**src/rtl/garnet_ddr_axi_tester.sv**
```systemverilog
// AXI4 memory tester for one DDR channel: writes an address-derived pattern over a
// region in BURST_LEN-beat bursts, reads it back, and counts every bad beat or response.
module garnet_ddr_axi_tester #(
    parameter int          BURST_LEN = 16,
    parameter logic [5:0]  AXI_ID    = 6'd0
) (
    input  logic          clk,
    input  logic          resetn,
    input  logic          init_calib_complete,
    input  logic          start,
    input  logic [63:0]   base_addr,
    input  logic [15:0]   num_bursts,
    input  logic [63:0]   seed,
    output logic          busy,
    output logic          done,
    output logic          pass,
    output logic [31:0]   err_count,
    output logic [63:0]   first_err_addr,
    output logic [2:0]    dbg_state,
    output logic          M_AXI_awvalid,
    input  logic          M_AXI_awready,
    output logic [63:0]   M_AXI_awaddr,
    output logic [7:0]    M_AXI_awlen,
    output logic [5:0]    M_AXI_awid,
    output logic [1:0]    M_AXI_awburst,
    output logic [2:0]    M_AXI_awsize,
    output logic [3:0]    M_AXI_awcache,
    output logic          M_AXI_awlock,
    output logic [2:0]    M_AXI_awprot,
    output logic [3:0]    M_AXI_awqos,
    output logic [3:0]    M_AXI_awregion,
    output logic          M_AXI_wvalid,
    input  logic          M_AXI_wready,
    output logic [511:0]  M_AXI_wdata,
    output logic [63:0]   M_AXI_wstrb,
    output logic          M_AXI_wlast,
    input  logic          M_AXI_bvalid,
    output logic          M_AXI_bready,
    input  logic [5:0]    M_AXI_bid,
    input  logic [1:0]    M_AXI_bresp,
    output logic          M_AXI_arvalid,
    input  logic          M_AXI_arready,
    output logic [63:0]   M_AXI_araddr,
    output logic [7:0]    M_AXI_arlen,
    output logic [5:0]    M_AXI_arid,
    output logic [1:0]    M_AXI_arburst,
    output logic [2:0]    M_AXI_arsize,
    output logic [3:0]    M_AXI_arcache,
    output logic          M_AXI_arlock,
    output logic [2:0]    M_AXI_arprot,
    output logic [3:0]    M_AXI_arqos,
    output logic [3:0]    M_AXI_arregion,
    input  logic          M_AXI_rvalid,
    output logic          M_AXI_rready,
    input  logic [511:0]  M_AXI_rdata,
    input  logic [5:0]    M_AXI_rid,
    input  logic [1:0]    M_AXI_rresp,
    input  logic          M_AXI_rlast
);

    // Handshakes: a transfer happens on a rising clk edge where valid and ready are both 1;
    // a valid, once raised, holds its payload until that edge.

    typedef enum logic [2:0] {
        S_IDLE     = 3'd0,
        S_WAIT_CAL = 3'd1,
        S_WR       = 3'd2,
        S_WR_RESP  = 3'd3,
        S_RD       = 3'd4,
        S_FIN      = 3'd5
    } state_t;

    localparam logic [6:0]  LAST_BEAT   = 7'(BURST_LEN - 1);
    localparam logic [63:0] BURST_BYTES = 64'(BURST_LEN * 64);

    state_t         r_state;
    logic [63:0]    r_base, r_seed, r_burst_addr;
    logic [15:0]    r_num, r_burst_idx;
    logic [6:0]     r_beat;
    logic           r_aw_done, r_w_done;
    logic           r_busy, r_done, r_pass;
    logic [31:0]    r_err_count;
    logic [63:0]    r_first_err_addr;
    logic           r_awvalid, r_wvalid, r_wlast, r_bready, r_arvalid, r_rready;
    logic [63:0]    r_awaddr, r_araddr;
    logic [511:0]   r_wdata;

    logic [63:0]    w_beat_addr, w_next_addr, w_err_addr;
    logic [511:0]   w_exp_rdata;
    logic           w_b_err, w_r_err, w_err_hit, w_aw_fin, w_w_fin, w_last_burst;

    function automatic logic [511:0] f_pattern(input logic [63:0] a, input logic [63:0] s);
        logic [511:0] p;
        p = '0;
        for (int k = 0; k < 8; k++) p[k*64 +: 64] = (a + 64'(8 * k)) ^ s;
        return p;
    endfunction

    always_comb begin
        w_beat_addr  = r_burst_addr + {51'd0, r_beat, 6'd0};
        w_next_addr  = r_burst_addr + BURST_BYTES;
        w_exp_rdata  = f_pattern(w_beat_addr, r_seed);
        w_b_err      = (r_state == S_WR_RESP) && M_AXI_bvalid && r_bready &&
                       ((M_AXI_bresp != 2'b00) || (M_AXI_bid != AXI_ID));
        w_r_err      = (r_state == S_RD) && M_AXI_rvalid && r_rready &&
                       ((M_AXI_rdata != w_exp_rdata) || (M_AXI_rid != AXI_ID) ||
                        (M_AXI_rresp != 2'b00) || (M_AXI_rlast != (r_beat == LAST_BEAT)));
        w_err_hit    = w_b_err || w_r_err;
        w_err_addr   = w_b_err ? r_burst_addr : w_beat_addr;
        w_aw_fin     = r_aw_done || (r_awvalid && M_AXI_awready);
        w_w_fin      = r_w_done || (r_wvalid && M_AXI_wready && r_wlast);
        w_last_burst = (r_burst_idx + 16'd1 == r_num);
    end

    always_ff @(posedge clk or negedge resetn) begin
        if (!resetn) begin
            r_state          <= S_IDLE;
            r_base           <= '0;
            r_seed           <= '0;
            r_num            <= '0;
            r_burst_idx      <= '0;
            r_burst_addr     <= '0;
            r_beat           <= '0;
            r_aw_done        <= 1'b0;
            r_w_done         <= 1'b0;
            r_busy           <= 1'b0;
            r_done           <= 1'b0;
            r_pass           <= 1'b0;
            r_err_count      <= '0;
            r_first_err_addr <= '0;
            r_awvalid        <= 1'b0;
            r_awaddr         <= '0;
            r_wvalid         <= 1'b0;
            r_wdata          <= '0;
            r_wlast          <= 1'b0;
            r_bready         <= 1'b0;
            r_arvalid        <= 1'b0;
            r_araddr         <= '0;
            r_rready         <= 1'b0;
        end else begin
            case (r_state)
                S_IDLE: begin
                    if (start) begin
                        r_base  <= base_addr;
                        r_num   <= num_bursts;
                        r_seed  <= seed;
                        r_done  <= 1'b0;
                        r_pass  <= 1'b0;
                        r_busy  <= 1'b1;
                        r_state <= S_WAIT_CAL;
                    end
                end
                S_WAIT_CAL: begin
                    if (init_calib_complete) begin
                        r_burst_idx  <= '0;
                        r_burst_addr <= r_base;
                        if (r_num == 16'd0) begin
                            r_state <= S_FIN;
                        end else begin
                            r_state   <= S_WR;
                            r_awvalid <= 1'b1;
                            r_awaddr  <= r_base;
                            r_wvalid  <= 1'b1;
                            r_wdata   <= f_pattern(r_base, r_seed);
                            r_wlast   <= (LAST_BEAT == 7'd0);
                            r_beat    <= '0;
                            r_aw_done <= 1'b0;
                            r_w_done  <= 1'b0;
                        end
                    end
                end
                S_WR: begin
                    if (r_awvalid && M_AXI_awready) begin
                        r_awvalid <= 1'b0;
                        r_aw_done <= 1'b1;
                    end
                    if (r_wvalid && M_AXI_wready) begin
                        if (r_wlast) begin
                            r_wvalid <= 1'b0;
                            r_wlast  <= 1'b0;
                            r_w_done <= 1'b1;
                        end else begin
                            r_beat  <= r_beat + 7'd1;
                            r_wdata <= f_pattern(w_beat_addr + 64'd64, r_seed);
                            r_wlast <= (r_beat + 7'd1 == LAST_BEAT);
                        end
                    end
                    if (w_aw_fin && w_w_fin) begin
                        r_state  <= S_WR_RESP;
                        r_bready <= 1'b1;
                    end
                end
                S_WR_RESP: begin
                    if (M_AXI_bvalid && r_bready) begin
                        r_bready <= 1'b0;
                        if (w_last_burst) begin
                            r_state      <= S_RD;
                            r_burst_idx  <= '0;
                            r_burst_addr <= r_base;
                            r_arvalid    <= 1'b1;
                            r_araddr     <= r_base;
                        end else begin
                            r_state      <= S_WR;
                            r_burst_idx  <= r_burst_idx + 16'd1;
                            r_burst_addr <= w_next_addr;
                            r_awvalid    <= 1'b1;
                            r_awaddr     <= w_next_addr;
                            r_wvalid     <= 1'b1;
                            r_wdata      <= f_pattern(w_next_addr, r_seed);
                            r_wlast      <= (LAST_BEAT == 7'd0);
                            r_beat       <= '0;
                            r_aw_done    <= 1'b0;
                            r_w_done     <= 1'b0;
                        end
                    end
                end
                S_RD: begin
                    if (r_arvalid && M_AXI_arready) begin
                        r_arvalid <= 1'b0;
                        r_rready  <= 1'b1;
                        r_beat    <= '0;
                    end
                    // The beat counter, not rlast, closes the burst so a bad rlast cannot hang us.
                    if (r_rready && M_AXI_rvalid) begin
                        if (r_beat == LAST_BEAT) begin
                            r_rready <= 1'b0;
                            if (w_last_burst) begin
                                r_state <= S_FIN;
                            end else begin
                                r_burst_idx  <= r_burst_idx + 16'd1;
                                r_burst_addr <= w_next_addr;
                                r_arvalid    <= 1'b1;
                                r_araddr     <= w_next_addr;
                            end
                        end else begin
                            r_beat <= r_beat + 7'd1;
                        end
                    end
                end
                S_FIN: begin
                    r_busy  <= 1'b0;
                    r_done  <= 1'b1;
                    r_pass  <= (r_err_count == 32'd0);
                    r_state <= S_IDLE;
                end
                default: r_state <= S_IDLE;
            endcase

            if ((r_state == S_IDLE) && start) begin
                r_err_count      <= '0;
                r_first_err_addr <= '0;
            end else if (w_err_hit) begin
                if (r_err_count == 32'd0) r_first_err_addr <= w_err_addr;
                if (r_err_count != 32'hFFFF_FFFF) r_err_count <= r_err_count + 32'd1;
            end
        end
    end

    assign busy           = r_busy;
    assign done           = r_done;
    assign pass           = r_pass;
    assign err_count      = r_err_count;
    assign first_err_addr = r_first_err_addr;
    assign dbg_state      = r_state;

    assign M_AXI_awvalid  = r_awvalid;
    assign M_AXI_awaddr   = r_awaddr;
    assign M_AXI_awlen    = 8'(BURST_LEN - 1);
    assign M_AXI_awid     = AXI_ID;
    assign M_AXI_awburst  = 2'b01;
    assign M_AXI_awsize   = 3'd6;
    assign M_AXI_awcache  = 4'b0011;
    assign M_AXI_awlock   = 1'b0;
    assign M_AXI_awprot   = 3'd0;
    assign M_AXI_awqos    = 4'd0;
    assign M_AXI_awregion = 4'd0;
    assign M_AXI_wvalid   = r_wvalid;
    assign M_AXI_wdata    = r_wdata;
    assign M_AXI_wstrb    = '1;
    assign M_AXI_wlast    = r_wlast;
    assign M_AXI_bready   = r_bready;
    assign M_AXI_arvalid  = r_arvalid;
    assign M_AXI_araddr   = r_araddr;
    assign M_AXI_arlen    = 8'(BURST_LEN - 1);
    assign M_AXI_arid     = AXI_ID;
    assign M_AXI_arburst  = 2'b01;
    assign M_AXI_arsize   = 3'd6;
    assign M_AXI_arcache  = 4'b0011;
    assign M_AXI_arlock   = 1'b0;
    assign M_AXI_arprot   = 3'd0;
    assign M_AXI_arqos    = 4'd0;
    assign M_AXI_arregion = 4'd0;
    assign M_AXI_rready   = r_rready;

endmodule

```
**config.mk**
```make
export PLATFORM = ihp-sg13g2
export DESIGN_NAME = garnet_ddr_axi_tester
export DESIGN_NICKNAME = d
export VERILOG_FILES = /design/src/rtl/garnet_ddr_axi_tester.sv
export SDC_FILE = /design/constraint.sdc
export NUM_CORES = 2
export LEC_CHECK = 0
export BUFFER_PORTS_ARGS = -buffer_cell sg13g2_buf_2
export CAP_MARGIN = 20
export CORE_ASPECT_RATIO = 1.4
export CORE_MARGIN = 22
export CORE_UTILIZATION = 50
export CTS_BUF_LIST = sg13g2_buf_8
export DETAILED_ROUTE_END_ITERATION = 10
export PLACE_DENSITY_LB_ADDON = 0.1
export REMOVE_ABC_BUFFERS = 1
export SLEW_MARGIN = 15
export SYNTH_ARGS = -nofsm -noshare
export SYNTH_HDL_FRONTEND = slang
export SYNTH_SLANG_ARGS = --single-unit
```
**constraint.sdc**
```tcl
create_clock -name clk -period 4.35 [get_ports clk]
set_input_delay 0.2175 -clock clk [delete_from_list [all_inputs] [get_ports clk]]
set_output_delay 0.2175 -clock clk [all_outputs]
set_load 0.005 [all_outputs]
```
==> summary.txt <==
Startpoint Class - flip-flop
final wirelength - 627200 um
nets - 13.92k
TritonCTS Buffers - 169
unique cell type count in the Yosys netlist - 42
Die Wd - 490.9 um
Max H-tree Level - 5
Well Taps - 0
Final ANT Viol Nets - 0
syn_area_per_cell - 13.99 um2
WL Metal2 - 256500 um
switching share of total power - 43.30%
Pwr Total - 59580 uW
Rows - 165
fraction of layout cells with a size suffix above 1 - 21.86%
Worst slew margin - 58.12%
Pleak - 7.506 uW
CTS Sinks - 950
Root Buffer - buf_8
initial detailed-routing violation count - 10.85k
top cell type's share of synthesized area - 33.30%
first-pass GRT wire length - 820700 um
layout overhead on the synthesized area - 25.16%
FF-to-FF Start - r_burst_addr[6]$_DFFE_PN0P_
DR WL/cell - 47.32 um
worst min path class - in2reg
FILL cells - 15.15k
CP peak stage delay - 0.66 ns
Max-cap violations - 0
CP Class - reg2reg
fmax - 189.4 MHz
Int Pwr - 33780 uW
Synth Cell Area - 0.1398 mm2
initial antenna violation count - 11
Slew @ Worst Pin - 1.050 ns
Placer Congestion - 0.8027
flop2flop setup slack - -0.93 ns
Critical Path AT - 5.65 ns
dominant cell type by area after synthesis - dfrbpq_1
largest net degree at the start of global routing - 17
final worst slack - -0.9295 ns
Max clock buf depth - 4
Max rail drop VDD - 22.95 mV
final setup violation count - 127
Final Hold Vio Count - 0
DR vias/cell - 6.991
GRT Resource Usage Total - 23.45%
via count - 92.67k
switching power of the nets - 25800 uW
clock network fraction of total power - 9.4%
Die Ht - 669.6 um
unrepaired setup endpoints after global routing - true
DRC - 0
critical path endpoint category - flip-flop
clock-pin transition on the worst setup and hold timing paths - 0.03 ns
max-slew violations - 0
CP Max Fanout - 8
Metal4 Wirelength - 105200 um
sequential power share - 33.2%
die area - 0.3287 mm2
Post-Place Setup Slack - -1.234 ns
GR Overflow Total - 0
Crit path top cell by count - buf_4
max-fanout violation count - 1
CORE AREA - 0.2784 mm2
DRT Pass-1 Iters - 6
combinational share of power - 57.4%
Finished Core Util - 62.84%
clock skew - 0.07220 ns
min Tclk post-route - 5.280 ns
Detail Placement HPWL - 543400 um
number of global-route vias before repair - 84.55k
synth top area cells - dfrbpq_1 33%, xnor2_1 8.9%, nand2_1 6.4%, o21ai_1 6.3%, buf_1 5.2%
yosys warns - 1
CTS tree - built
CP endpoint - first_err_addr[33]$_DFFE_PN0P_
crit path from - r_burst_addr[6]$_DFFE_PN0P_
Worst R2R Path Depth - 32
Metal3 wire len - 252900 um
R2R Path End - first_err_addr[33]$_DFFE_PN0P_
register area share after synthesis - 33.30%
required time of the worst setup path - 4.72 ns
Post-Synthesis Cells - 9991
worst-skew pair later-pin latency - 0.55 ns
CP max stage cell - nand4_1
outcome - finished with violations
failing checks - max-fanout violations, negative setup slack
Top Ports - 1564
Initial Util - 50.21%
Synth Flop Type - dfrbpq_1
placed cells - 12.67k
I/O Buffers - 1429
Synth Register Bits - 950
Finished Layout Cells - 13.26k
Final period util - 121.4%
setup tns final - -81.03 ns
PwrDens - 340.6 mW/mm2
-- flip-flops by register name, indices dropped and copies added, names as in the netlist --
| name | cells |
|---|---|
| M_AXI_arvalid | 1 |
| M_AXI_bready | 1 |
| done | 1 |
| r_beat | 7 |
| M_AXI_wlast | 1 |
| M_AXI_araddr | 64 |
| r_aw_done | 1 |
| r_seed | 64 |
| M_AXI_wdata | 481 |
| M_AXI_wvalid | 1 |
| M_AXI_awvalid | 1 |
| r_burst_addr | 64 |
| r_w_done | 1 |
| r_burst_idx | 16 |
| err_count | 32 |
| first_err_addr | 64 |
| M_AXI_rready | 1 |
| r_num | 16 |
| r_base | 64 |
| dbg_state | 3 |
| pass | 1 |
| busy | 1 |
| M_AXI_awaddr | 64 |
-- through the flow --
stage                     instance area, um2  hold slack (ns)
after floorplan                       125700           0.2699
after global placement                163500           0.2712
after detailed placement              163500           0.2756
after CTS                             172500         0.006142
after global routing                  174900         0.002447
final                                 175000           0.2296
-- how the worst min path moves through the flow --
| stage | from | to | slack (ns) | depth (start not counted) |
|---|---|---|---|---|
| after floorplan | M_AXI_wdata[435]$_DFFE_PN0P_ | M_AXI_wdata[435]$_DFFE_PN0P_ | 0.27 | 2 |
| after global placement | M_AXI_wdata[402]$_DFFE_PN0P_ | M_AXI_wdata[402]$_DFFE_PN0P_ | 0.27 | 2 |
| after detailed placement | M_AXI_awaddr[32]$_DFFE_PN0P_ | M_AXI_awaddr[32]$_DFFE_PN0P_ | 0.28 | 2 |
| after CTS | init_calib_complete | dbg_state[0]$_DFFE_PN0P_ | 0.006 | 5 |
| after global routing | num_bursts[4] | r_num[4]$_DFFE_PN0P_ | 0.002 | 3 |
| final | base_addr[10] | r_base[10]$_DFFE_PN0P_ | 0.23 | 3 |
-- cell usage in the layout, fill, tap and decap left out, types with 165 or more instances in the layout --
cell type,netlist,layout
nand2b_1,192,192
buf_8,68,386
and2_1,173,165
xor2_1,451,451
dfrbpq_1,950,937
o21ai_1,963,963
a21oi_1,425,397
xnor2_1,856,856
buf_4,152,239
buf_1,996,2000
mux2_1,376,368
nand2_1,1223,1202
nand3_1,329,329
nor2_1,619,601
buf_2,376,1926
nand4_1,244,244
nor3_1,249,219
nor4_1,245,193
inv_1,175,178
-- cell usage after synthesis (192+ instances only) --
cell type	count
nand2_1	1223
buf_1	996
o21ai_1	963
dfrbpq_1	950
xnor2_1	856
nor2_1	619
xor2_1	451
a21oi_1	425
buf_2	376
mux2_1	376
nand3_1	329
nor3_1	249
nor4_1	245
nand4_1	244
nand2b_1	192
-- power groups by stage --
stage | Combinational [uW] | Sequential [uW] | Clock, uW
after global placement | 31800 | 19700 | 0
after floorplan | 15500 | 18900 | 0
after CTS | 32700 | 19700 | 5480
after global routing | 35700 | 20000 | 5820
final | 34200 | 19800 | 5570
after detailed placement | 32100 | 19800 | 0
-- what timing repair did --
item                                    CTS  global route
hold buffers                            151             8
hold endpoints to repair                156            11
endpoints found under the setup margin  259           500
setup buffers                           146           105
pin swaps                               155           166
cloned                                    0             0
gates resized for setup                 215           209
-- logic make-up after synthesis --
kind of cell    Yosys count  synth area share, %
compound gates         1663                11.50
simple gates           3903                25.16
buf+inv                1786                11.47
mux                     380                4.990
other cells               2              0.01038
xor+xnor               1307                13.57
flops                   950                33.30
-- metal layers --
| layer | share of wire, % | vias to the layer above | track usage, % |
|---|---|---|---|
| Metal5 | 2.0 | - | 1.089 |
| Metal4 | 17 | 899 | 8.911 |
| Metal3 | 40 | 7782 | 34.36 |
| Metal2 | 41 | 43710 | 51.84 |
| Metal1 | - | 40280 | - |
-- worst max-delay path, delay by kind of cell (launching register included) --
family,cells,cell delay (ns)
mux,1,0.20
compound gates,6,0.82
flops,1,0.21
simple gates,11,2.06
buf+inv,14,1.80
-- layout make-up --
type | count | area (um2) | share of cell area [%]
multi-input cells | 7253 | 78350 | 44.78
flip-flops and latches | 950 | 46560 | 26.61
repair buffers | 4551 | 43820 | 25.05
clock buffers | 178 | 4199 | 2.400
inverters | 181 | 996.1 | 0.5694
tie cells | 134 | 972.5 | 0.5559
clock inverters | 4 | 27.22 | 0.01556
diodes | 5 | 27.22 | 0.01556
Power figures use the tool's default switching activity.
